`src/rtl/reg_file_sb.sv`:
```
// reg_file_sb: multi-read register file with a per-register busy scoreboard.
//
// Ports:
//   clk, rst             clock, asynchronous active-high reset
//   wr_en/wr_addr/wr_data  writeback port (stores data, clears busy)
//   rd0_addr/rd0_data/rd0_busy  read port 0 (combinational data + busy)
//   rd1_addr/rd1_data/rd1_busy  read port 1 (combinational data + busy)
//   iss_en/iss_addr/iss_stall  destination reservation; stall when already busy
//   busy_vec             full scoreboard, bit i = register i busy
//   flush                synchronous clear of all busy bits (data untouched)
//
// Optional feature: define REG_FILE_SB_WR_BYPASS_EN for write-through
// forwarding onto the read ports and a same-cycle writeback release for issue.
module reg_file_sb #(
  parameter int unsigned WIDTH = 21,
  parameter int unsigned DEPTH = 8,
  localparam int unsigned AW = $clog2(DEPTH)
) (
  input  logic             clk,
  input  logic             rst,
  input  logic             wr_en,
  input  logic [AW-1:0]    wr_addr,
  input  logic [WIDTH-1:0] wr_data,
  input  logic [AW-1:0]    rd0_addr,
  output logic [WIDTH-1:0] rd0_data,
  output logic             rd0_busy,
  input  logic [AW-1:0]    rd1_addr,
  output logic [WIDTH-1:0] rd1_data,
  output logic             rd1_busy,
  input  logic             iss_en,
  input  logic [AW-1:0]    iss_addr,
  output logic             iss_stall,
  output logic [DEPTH-1:0] busy_vec,
  input  logic             flush
);

  logic [WIDTH-1:0] regs_q [DEPTH];
  logic [DEPTH-1:0] busy_q;
  logic [DEPTH-1:0] busy_d;
  logic             iss_busy;
  logic             iss_acc;

  // Busy bit seen by the issue check; a same-cycle writeback may release it.
`ifdef REG_FILE_SB_WR_BYPASS_EN
  assign iss_busy = busy_q[iss_addr] & ~(wr_en & (wr_addr == iss_addr));
`else
  assign iss_busy = busy_q[iss_addr];
`endif

  assign iss_stall = iss_en & iss_busy;
  assign iss_acc   = iss_en & ~iss_busy;
  assign busy_vec  = busy_q;

  // Scoreboard next state, lowest to highest priority: clear, set, flush.
  always_comb begin
    busy_d = busy_q;
    if (wr_en) begin
      busy_d[wr_addr] = 1'b0;
    end
    if (iss_acc) begin
      busy_d[iss_addr] = 1'b1;
    end
    if (flush) begin
      busy_d = '0;
    end
  end

  // Scoreboard state.
  always_ff @(posedge clk or posedge rst) begin
    if (rst) begin
      busy_q <= '0;
    end else begin
      busy_q <= busy_d;
    end
  end

  // Register storage; flush never touches contents.
  always_ff @(posedge clk or posedge rst) begin
    if (rst) begin
      for (int i = 0; i < int'(DEPTH); i++) begin
        regs_q[i] <= '0;
      end
    end else if (wr_en) begin
      regs_q[wr_addr] <= wr_data;
    end
  end

  // Read ports: plain muxes, optionally forwarding the in-flight writeback.
`ifdef REG_FILE_SB_WR_BYPASS_EN
  logic rd0_fwd;
  logic rd1_fwd;
  assign rd0_fwd  = wr_en & (rd0_addr == wr_addr);
  assign rd1_fwd  = wr_en & (rd1_addr == wr_addr);
  assign rd0_data = rd0_fwd ? wr_data : regs_q[rd0_addr];
  assign rd1_data = rd1_fwd ? wr_data : regs_q[rd1_addr];
  assign rd0_busy = busy_q[rd0_addr] & ~rd0_fwd;
  assign rd1_busy = busy_q[rd1_addr] & ~rd1_fwd;
`else
  assign rd0_data = regs_q[rd0_addr];
  assign rd1_data = regs_q[rd1_addr];
  assign rd0_busy = busy_q[rd0_addr];
  assign rd1_busy = busy_q[rd1_addr];
`endif

endmodule

```
`config.mk`:
```
export PLATFORM = asap7
export DESIGN_NAME = reg_file_sb
export DESIGN_NICKNAME = d
export VERILOG_FILES = /design/src/rtl/reg_file_sb.sv
export SDC_FILE = /design/constraint.sdc
export NUM_CORES = 1
export LEC_CHECK = 0
export ABC_CLOCK_PERIOD_IN_PS = 670
export BUFFER_PORTS_ARGS = -buffer_cell BUFx2_ASAP7_75t_R
export CAP_MARGIN = 20
export CORE_MARGIN = 1
export CORE_UTILIZATION = 66
export CORNER = BC
export DETAILED_ROUTE_END_ITERATION = 8
export MAX_ROUTING_LAYER = M5
export PLACE_DENSITY = 0.95
export SYNTH_ARGS = -nofsm -noshare
export SYNTH_HDL_FRONTEND = slang
export SYNTH_SLANG_ARGS = --single-unit
```
`constraint.sdc`:
```
# times in ps, capacitances in fF
create_clock -name clk -period 670 [get_ports clk]
set_clock_uncertainty 15 [all_clocks]
set_input_delay 67 -clock clk [delete_from_list [all_inputs] [get_ports clk]]
set_output_delay 67 -clock clk [all_outputs]
set_load 3 [all_outputs]
```
==> summary.md, run 1 <==
The power density normalized to cell area came out at 7170 nW/um2. The worst-case IR drop observed on VDD is 0.00282 V. The run gives 1 as the count of synthesis-stage warnings from yosys. Row generation in the floorplan step produced 58 rows. Max capacitance violation total: 0. Clock-pin slew was measured on the worst setup and hold paths at 17 ps.

Setup repair after global routing left no endpoint under its margin. Clock tree synthesis inserted a total of 17 buffers. The path class of the tightest hold or removal check is in2async.

The most common cell after layout, fill and taps aside was NAND2x1. The tools report the leakage component of the power as 0.0927 uW. After synthesis, the cell types taking the most area are DFFASRHQNx1 (40%), NAND2x1 (16%), OA21x2 (13%). The post-route core utilization was 72.6%; the number of detailed-routing iterations run before antenna repair was 4. The number of standard cells after synthesis is 1259, and the area share of and/or/nand/nor cells after synthesis is 22.2%. For this design the top-level I/O count stands at 91. The number of placed cells counting well taps was 1546; the final routed wirelength across all metal layers was 3760 um.

The final hold slack was 1.85 ps. The run gives 1487 as the final net count. The synthesized netlist occupies a cell area of 166 um2. The post-synthesis share of cell area spent on full adders, half adders and majority gates is 0%. The die covers 320 um2. The switching power is 443 uW. The post-synthesis compound-gate area fraction is 27.7%, and the antenna violation net count after detailed routing is 0. The tools report the number of hold-repair buffers added at the cts stage as 0. The clock network fraction of design power is 25.8%, and the via count normalized by instance count is 7.91. Among the stages of the critical path, the cell type that occurs most often is BUFx2. The total count of max-transition violations in the final report was 0; the final-layout setup total negative slack was 0 ps.

The sum of overflow across all layers after global routing is 0. The worst slew margin relative to its limit was 32.1%. Kind of launch point of the worst setup path: an input pin.

Entering global routing, the biggest net connects 125 pins. The internal portion of the total power is 847 uW. Leaving out fill and tap cells, the most frequent cells in the layout are NAND2x1 (301), OA21x2 (212), DFFASRHQNx1 (176), TIEHIx1 (176), OA211x2 (133).

Starting utilization of the core area: 67.2%. The number of different library cells in the post-synthesis netlist was 22; the arrival time at the worst endpoint was 351 ps. Buffers added to address setup during post-CTS repair amount to 0. No sink is reached through more buffers than the 2 on the longest clock path.

The clock root buffer is BUFx4. Type of the worst setup path: in2out. The run finished with clean final reports. The HPWL after detailed placement is 2310 um. Per report_power, the sequential group accounts for 41.7% of the total.

The tools report the total of cells resized after clock tree synthesis as 0. The post-route clock period utilization came out at 64.7%. The slowest stage of the critical path is the BUFx2 cell. The run gives 11.0k as the via count of the first global-routing pass. The later pin in the worst-skew pair is clocked with a latency of 66 ps. The H-tree was split into 4 levels. The number of DRC violations after detailed-routing iteration 0 is 390.

For the number of design rule violations left after detail routing, the log shows 0. The worst setup path is captured at an output port. The tools report the relative contribution of combinational cells to total power as 32.5%. The largest single stage delay on the critical path is 69 ps. The actual transition at the worst max-transition pin is 217 ps, and the number of failing hold endpoints at the final stage is 0. The first global-routing pass estimated 5840 um of wire. The number of antenna diodes in the final layout is 0.

Setup slack on the critical path of the routed design comes to 237 ps. Global routing consumed, over all layers together, 18.3% of the routing resources. Based on the critical path, the design can be clocked at up to 2310 MHz. After synthesis, flip-flops and latches occupy 40.1% of the total area. During placement, the flow inserted port buffers numbering 90.

The synthesized area per cell was 0.132 um2. The ratio of cells with drive above 1 in the final layout works out to 33.4%. The worst setup slack after placement was 256 ps; the post-synthesis sequential element count was 176. TritonCTS built the clock tree. Final instance count without filler cells: 1577.

Largest area contributor in the netlist: DFFASRHQNx1. The placeable core area was 248 um2; the wire length per cell was 2.39 um. The signal on the critical path passes through BUFx2, BUFx3, NAND2x1, OA211x2, OR3x1, OA21x2, BUFx2. Summing the areas of all xor and xnor instances in the mapped netlist gives 0% of the synthesized area.

The clock net in this run drives a total of 176 sinks. Setup violations remaining at the end of the flow were counted as 0. The run gives 12.5k as the number of vias after detailed routing. The floorplan die width came out at 17.9 um.

Routability-driven placement finished with a final weighted congestion of 0.661. The net switching fraction of the power is 34.3%. STA puts the critical path data required time at 588 ps.

The combinational family with the most area after synthesis is compound AO/OA/AOI/OAI gates. The smallest clock period supported by the final layout is computed as 433 ps. Summed over its instances, the top area cell type makes up 40.1% of the synthesized netlist area. In this run the worst path has a maximum fanout of 59. The die is 17.9 um tall. Compared with the post-synthesis result, the final layout area differs by 8.03%.
[state kept, by name, summed over array words and instances, names as in the netlist]
| register | count |
|---|---|
| busy_vec | 8 |
| regs_q | 168 |
[Yosys cell counts]
cell         count
NAND2x1        301
OA21x2         212
DFFASRHQNx1    176
OA211x2        133
INVx1          102
AO21x1          98
NOR2x1          48
OR3x1           48
BUFx2           42
BUFx3           28
BUFx6f          24
AND3x1          15
BUFx12f          8
OR4x1            6
BUFx4f           5
AND2x2           3
INVx2            3
AOI22x1          2
INVx4            2
AND4x1           1
AOI21x1          1
TIEHIx1          1
[per-layer routing]
layer	part of all wire, %	up-vias	routed length (um)	global-route usage, %
M4	17	120	622	3.13
M5	2.5	0	93	2.81
M7	0	-	0	-
M6	0	0	0	-
M2	30	6683	1110	33.4
M3	51	1243	1930	29.4
M1	-	4434	-	-
[metrics by stage]
step           instance area [um2]  power (uW)
2_1_floorplan                  174         906
3_3_place_gp                   174         947
3_5_place_dp                   174         955
4_1_cts                        180        1280
5_1_grt                        180        1320
6_report                       180        1290
[power groups by stage]
stage	sequential, uW	combinational, uW	clock, uW
after CTS	537	414	332
after global placement	543	405	0
after detailed placement	544	411	0
after floorplan	542	365	0
final	538	419	332
after global routing	541	434	343
[area by class of cell]
class,instances,area (um2)
Clock buffer,18,3.44
Clock inverter,13,2.68
Fill cell,1131,68.0
Inverter,107,4.84
Multi-Input combinational cell,868,83.1
Sequential cell,176,66.7
Tap cell,116,3.38
Tie cell,176,7.70
Timing Repair Buffer,103,7.87
[final timing paths]
check | start | end | slack, ps | depth (start not counted)
min | rst | regs_q[56] | 2 | 2
min reg2reg | regs_q[58] | regs_q[58] | 33 | 2
max in group asynchronous | rst | regs_q[19] | 504 | 3
min in group clk | wr_data[4] | regs_q[25] | 7 | 2
max | rd0_addr[1] | rd0_data[20] | 237 | 7
max reg2reg | busy_vec[1] | busy_vec[3] | 514 | 4
[worst max-delay path: cells and delay by family]
kind	cells	cell delay, ps
AO/OA/AOI/OAI	2	47
buffers and inverters	3	146
AND/OR/NAND/NOR	2	31
[kinds of logic after synthesis]
family,after synthesis
buf+inv,214
simple gates,422
other cells,1
flops,176
compound gates,446
No activity file was read; power rests on OpenSTA's default activity.
==> run 2, diff against run 1 <==
==> config.mk (replaced) <==
export PLATFORM = asap7
export DESIGN_NAME = reg_file_sb
export DESIGN_NICKNAME = d
export VERILOG_FILES = /design/src/rtl/reg_file_sb.sv
export SDC_FILE = /design/constraint.sdc
export NUM_CORES = 1
export LEC_CHECK = 0
export ABC_AREA = 1
export ABC_CLOCK_PERIOD_IN_PS = 350
export BUFFER_PORTS_ARGS = -buffer_cell BUFx2_ASAP7_75t_R
export CAP_MARGIN = 20
export CORE_MARGIN = 1
export CORE_UTILIZATION = 55
export CORNER = BC
export DETAILED_ROUTE_END_ITERATION = 8
export MAX_ROUTING_LAYER = M5
export PLACE_DENSITY = 0.87
export SYNTH_ARGS = -nofsm -noshare
export SYNTH_HDL_FRONTEND = slang
export SYNTH_SLANG_ARGS = --single-unit
==> constraint.sdc (replaced) <==
# times in ps, capacitances in fF
create_clock -name clk -period 350 [get_ports clk]
set_clock_uncertainty 15 [all_clocks]
set_input_delay 35 -clock clk [delete_from_list [all_inputs] [get_ports clk]]
set_output_delay 35 -clock clk [all_outputs]
set_load 3 [all_outputs]
==> summary.md, run 2 <==
The run gives 1 as the count of synthesis-stage warnings from yosys. Once detail routing completed, the nets flagged for antenna violations numbered 0. Via count of the first global-routing pass: 11.4k.

The flow ran to the end, but the final reports show violations. CTS placed an instance of BUFx4 at the clock tree root. The final routed wirelength across all metal layers came out at 3930 um.

Highest metal layer with signal wires: M5. Sorting the synthesized cells by area gives the leading types as DFFASRHQNx1 (42%), AO21x1 (25%), NAND2x1 (11%). Relative to the synthesized area, the layout overhead comes to 14.6%. The total overflow left after global routing is 0.

The sum of M3 wire segment lengths after detailed routing was 2030 um. Setup violations remaining at the end of the flow were counted as 0. The cell that appears most often on the critical path is AO21x1. Type of the worst setup path: in2out.

Along the worst path, the maximum fanout reaches 88. The arrival time at the worst endpoint was 272 ps; the area share of the largest cell type after synthesis was 42.0%. The signal on the critical path passes through BUFx2, BUFx6f, AO21x1, AO21x1, AO21x1, NAND2x1, BUFx2. For the share of synthesized area occupied by flip-flops and latches, the log shows 42.0%. The worst hold path belongs to the class in2async. The final hold slack is -5.65 ps, and the number of different library cells in the post-synthesis netlist is 21. After synthesis, the mean cell area works out to 0.130 um2. Placement row count: 62. The register with the most flip-flops in the layout has 168 of them. The vertical die dimension was 19.0 um. The total CTS buffers is 17, and the sum of routed wire segments on M2 is 1160 um. In the synthesized netlist the dominant register cell turns out to be DFFASRHQNx1.

STA puts the critical path data required time at 300 ps. After clock tree synthesis, the clock-pin slew on the worst setup and hold paths is 16 ps. For the maximum count of clock buffers along a single path, the log shows 2.

For the largest net degree at the start of global routing, the log shows 89. The kind of launch point of the worst setup path is an input pin. Top cell family by delay on the critical path: compound AO/OA/AOI/OAI gates. The post-synthesis sequential element count was 176; the number of failing hold endpoints at the final stage was 6. After synthesis the cells add up to 159 um2. The buffer and inverter count on the worst path was 3. The library cell used most frequently in the layout, excluding fill and tap cells, is AO21x1. In the synthesized netlist, the cells that appear most often are AO21x1 (461), NAND2x1 (204), DFFASRHQNx1 (176). The most common cell in the synthesized netlist is AO21x1. In this run the horizontal extent of the chip is 19.0 um. The wire length of the first global-routing pass was 6100 um; the count of input and output buffers was 90. In the detailed route, the total length drawn on M4 is 634 um. Synthesis produced a netlist whose cell count is 1221.

For the final routed database, the setup TNS stands at 0 ps. The tool flagged a number of max-cap violations equal to 0. Setup repair after global routing left no endpoint under its margin. The final reports fail on negative hold slack. The total count of max-transition violations in the final report was 0; the via count normalized by instance count was 7.75. Summed over all cells, the static leakage comes to 0.0869 uW. The tools report the placeable core area as 284 um2. Wire length per cell: 2.39 um. The proportion of register bits with asynchronous set or reset after synthesis is 100%, and the post-detailed-placement half-perimeter wirelength is 2310 um. STA classifies the critical path endpoint as an output port. For the post-route total power, the log shows 2420 uW. In the finished design, the share of the clock period the worst path needs comes to 92.1%. The count of clock tree sinks is 176. Across the VDD grid, the largest voltage drop is 0.00478 V. In the layout the commonest cells are AO21x1 (461), NAND2x1 (204), DFFASRHQNx1 (176), TIEHIx1 (176), BUFx2 (168).

TritonCTS built the clock tree. The tools report the number of design rule violations left after detail routing as 0. Worst slew margin relative to its limit: 7.16%. After the first detailed-routing iteration, the DRC count stood at 384. The actual transition at the worst max-transition pin was 297 ps.

In the final layout, the share of cells above drive strength 1 is 25.5%. The die area came out at 361 um2. On the critical path, the stage with the largest delay is an instance of AO21x1. The initial utilization of the core area, before any placement, comes to 56.0%. The later pin in the worst-skew pair is clocked with a latency of 65 ps.

The H-tree was split into 4 levels. For this run, the detailed router's first-pass iteration total came to 4. The logs give 12.7k for the number of vias after detailed routing and 0.639 for the final estimated routing congestion in global placement. The stage delay of the slowest cell on the critical path is 44 ps, and the combined global-route utilization of all metal layers is 17.2%. Pin placement for this block handled 91 I/O pins. The repair_antennas step left the layout with diodes totalling 0. The maximum frequency from static timing analysis was 3100 MHz. The biggest area contributor in the post-synthesis netlist is DFFASRHQNx1. For this design the ratio of total power to cell area is 13300 nW/um2. The number of gates resized after CTS was 0. At the end of the flow, the number of nets in the layout was 1544. The largest register by flop count is regs_q.

The worst path needs 322 ps of the cycle, external delays included.
-- run 2: layout make-up --
class                      count  area (um2)
fill                        1387         102
timing repair buffer         191        14.7
clock buffer                  22        4.37
tie                          176        7.70
multi-input combinational    882        80.6
sequential                   176        66.7
tap                          124        3.62
inverter                      62        3.02
clock inverter                10        1.27
-- run 2: stage by stage --
step	area, um2	std cells	util (%)	setup slack, ps
2_1_floorplan	167	1396	-	139
3_3_place_gp	171	1534	60.2	92.6
3_5_place_dp	171	1534	60.2	93.0
4_1_cts	182	1643	64.1	91.6
5_1_grt	182	1643	64.1	86.6
6_report	182	1643	64.1	27.6
-- run 2: where the power goes --
| part | switching, uW | total [uW] | internal [uW] |
|---|---|---|---|
| Combinational | 332 | 725 | 393 |
| Clock | 316 | 689 | 373 |
| Sequential | 146 | 1010 | 864 |
-- run 2: metal layers --
layer  up-vias  track usage [%]
M1        4544                -
M2        6759             29.3
M3        1299             28.7
M4         134             3.48
M5           0             2.64
M6           0                -
M7           -                -
-- run 2: cell families (layout without fill, tap and decap cells) --
kind of cell / after synthesis / after routing / share of synthesized area [%]
buffers and inverters: 162 / 285 / 7.25
DFF: 176 / 176 / 42.0
other: 1 / 176 / 0.0275
AOI/OAI and AO/OA: 623 / 623 / 35.9
and+or+nand+nor: 259 / 259 / 14.8
-- run 2: worst register-to-register path, stage by stage, from the launching register on --
cell,delay (ps)
DFFASRHQNx1,54
NOR2x1,16
OAI21x1,12
AOI21x1,14
NOR2x2,25
NAND3x1,11
BUFx2,16
AOI21x1,8
BUFx2,15
-- run 2: repair_timing --
item | 4_1_cts | 5_1_grt
hold buffers | 77 | 0
endpoints found under the hold margin | 229 | 0
setup buffers | 0 | 0
-- run 2: path summary, 6_finish.rpt --
kind | startpoint | end | slack [ps] | depth (start not counted)
worst max-delay path | rd1_addr[1] | rd1_data[17] | 28 | 7
min in group clk | wr_data[3] | regs_q[45] | 4 | 6
worst max register to register | busy_vec[5] | busy_vec[4] | 148 | 8
worst min register to register | regs_q[163] | regs_q[163] | 35 | 2
max in group asynchronous | rst | regs_q[41] | 205 | 5
worst min-delay path | rst | regs_q[116] | -6 | 4
==> run 3, diff against run 2 <==
--- a/config.mk
+++ b/config.mk
@@ -9,12 +9,13 @@
 export ABC_CLOCK_PERIOD_IN_PS = 350
 export BUFFER_PORTS_ARGS = -buffer_cell BUFx2_ASAP7_75t_R
 export CAP_MARGIN = 20
-export CORE_MARGIN = 1
+export CORE_MARGIN = 0.5
 export CORE_UTILIZATION = 55
 export CORNER = BC
 export DETAILED_ROUTE_END_ITERATION = 8
 export MAX_ROUTING_LAYER = M5
 export PLACE_DENSITY = 0.87
+export RECOVER_POWER = 50
 export SYNTH_ARGS = -nofsm -noshare
 export SYNTH_HDL_FRONTEND = slang
 export SYNTH_SLANG_ARGS = --single-unit
==> summary.md, run 3 (synthesis results as in run 2) <==
The flow ran to the end, and the final reports show no timing, DRC or antenna violations. The actual transition at the worst max-transition pin came out at 259 ps. In this run the number of H-tree levels came out at 4.

For the antenna violation net count after detailed routing, the log shows 0. Measured against its own limit, the worst slew margin works out to 19.0%. In this run the deepest clock path goes through 2 buffers.

The tightest min-delay check is of the in2reg type. TritonCTS built the clock tree. In this run the critical register-to-register path is captured at busy_vec[4]. Setup violations remaining at the end of the flow were counted as 0. The tools report the flop-to-flop setup slack as 161 ps. Data arrives at the worst endpoint at 251 ps. The vertical die dimension is 18.0 um. The largest register by flop count is regs_q. For the number of failing hold endpoints at the final stage, the log shows 0. The first TritonRoute pass finished after 4 iterations.

Cell type with the highest occurrence count on the critical path: AO21x1. The die covers 324 um2. The final cell area excluding filler cells is 181 um2. The routed design has 4000 um of wire. Along the worst path, the maximum fanout reaches 88. Relative to the synthesized area, the layout overhead comes to 13.8%. The number of antenna diodes in the final layout is 0. The logs give 176 for the count of clock tree sinks and 300 ps for the critical path data required time. Global routing finished with a remaining overflow of 0.

In this run, CTS created clock tree buffers numbering 17. The launching element of the worst setup path is rd0_addr[1]. The first routing iteration left 471 violations.

The tools report the kind of launch point of the worst setup path as an input pin. The ratio of cells with drive above 1 in the final layout was 24.9%; the CTS clock-pin slew for the worst setup and hold paths was 18 ps. Summed over all cells, the static leakage comes to 0.0849 uW. The via count of the first global-routing pass was 11.6k.

The total count of max-transition violations in the final report is 0. In this run the cell area measured after placement is 170 um2. Timing would allow up to 3320 MHz. Summing over every cut layer, the via total after detailed routing is 13.0k. Setup repair after global routing left no endpoint under its margin.

Following the worst setup path forward leads to its endpoint at rd0_data[14]. The starting utilization of the core area was 56.0%; the power density normalized to cell area was 13100 nW/um2. Row generation in the floorplan step produced 62 rows.

The library cell used most frequently in the layout, excluding fill and tap cells, is AO21x1. The slowest stage of the critical path belongs to the cell AO21x1. The number of cells on the worst reg-to-reg path was 7. During I/O placement, the number of pins put on the boundary was 91. The startpoint identified for the worst register-to-register timing path is busy_vec[4]. The count of input and output buffers was 90; the flip-flop count of the largest register, all copies and words added was 168. CTS placed an instance of BUFx4 at the clock tree root. The wire length per cell is 2.45 um, and the final net count is 1536.

In the final timing run, aggregate negative setup slack is 0 ps. Type of the worst setup path: in2out. The largest net degree at the start of global routing is 89.

The tools report the wire length of the first global-routing pass as 6160 um. The critical path goes through BUFx2, BUFx6f, AO21x1, AO21x1, AO21x1, NAND2x1, BUFx2. The clock latency reported for the late side of the worst-skew pair is 64 ps. The placeable core area is 284 um2. The design draws 2370 uW.

The final critical path takes up 86.1% of the cycle. At the end of the flow the core is filled with cells to 63.7%. The smallest clock period supported by the final layout is computed as 301 ps. Capturing element type of the critical path: an output port. The via count normalized by instance count works out to 7.94. The max capacitance violation total is 0. The number of logic stages on the critical path including buffering was 7. The floorplan step set the die width to 18.0 um.

The number of buffers and inverters on the critical path is 3. At the end of routability-driven placement, the weighted congestion stood at 0.604. The tools report the peak supply drop as 0.00466 V.

The top cell family by delay on the critical path is compound AO/OA/AOI/OAI gates. In the global route stage, overall resource usage came out at 19.7%. The wire-length estimate of the detail-placed layout is 2270 um. The number of design rule violations left after detail routing came out at 0.

In the layout the commonest cells are AO21x1 (461), NAND2x1 (204), DFFASRHQNx1 (176), TIEHIx1 (176), BUFx2 (173). The largest single stage delay on the critical path is 40 ps.
==> run 3: cell count changes in the layout (fill, tap and decap cells not counted), sizes merged <==
cell	previous run	this run
INV	71	72
CKINVDC	1	3
BUF	213	201
==> run 3: worst min path at each step <==
stage	from	endpoint	slack, ps	depth (start not counted)
after global placement	regs_q[167]	regs_q[167]	34	2
after floorplan	wr_data[11]	regs_q[137]	25	1
after CTS	iss_addr[0]	busy_vec[7]	1	4
after global routing	iss_addr[0]	busy_vec[3]	2	4
final	wr_data[4]	regs_q[46]	2	6
after detailed placement	regs_q[65]	regs_q[65]	34	2
==> run 3: per-stage QoR <==
stage          worst slack [ps]  instances  hold slack (ps)
6_report                   48.7       1634             2.30
4_1_cts                    71.8       1634             1.30
5_1_grt                    64.3       1634             1.95
3_3_place_gp               73.6       1526             34.3
2_1_floorplan               139       1396             24.9
3_5_place_dp               74.5       1526             34.3
==> run 3: what timing repair did <==
item	4_1_cts	5_1_grt
endpoints found under the hold margin	217	0
setup buffers	0	0
hold buffers	77	0
gates resized for setup	0	0
==> run 3: where the power goes <==
part / leakage (uW) / switching [uW] / total (uW) / internal (uW)
clock network: 0.00439 / 320 / 635 / 316
logic: 0.0591 / 335 / 727 / 393
registers: 0.0215 / 145 / 1010 / 865
total: 0.0849 / 799 / 2370 / 1570
==> run 3: final cells by class <==
class                           instances  area [um2]
Sequential cell                       176        66.7
Tap cell                              124        3.62
Inverter                               62        2.97
Clock buffer                           18        3.60
Tie cell                              176        7.70
Clock inverter                         13        1.87
Multi-Input combinational cell        882        80.5
Timing Repair Buffer                  183        13.8
Fill cell                            1392         103
==> run 3: per-layer routing <==
metal	part of all wire [%]	routed length, um	global-route usage, %
M7	0	0	-
M6	0	0	-
M4	16	643	3.39
M5	2.8	112	3.18
M2	29	1140	34.1
M3	53	2100	33.0
==> run 3: worst register-to-register path: cells and delay by family, from the launching register on <==
| family | cells | stage delay (ps) |
|---|---|---|
| AO/OA/AOI/OAI | 3 | 39 |
| AND/OR/NAND/NOR | 3 | 57 |
| buffers and inverters | 1 | 15 |
| flip-flops | 1 | 52 |
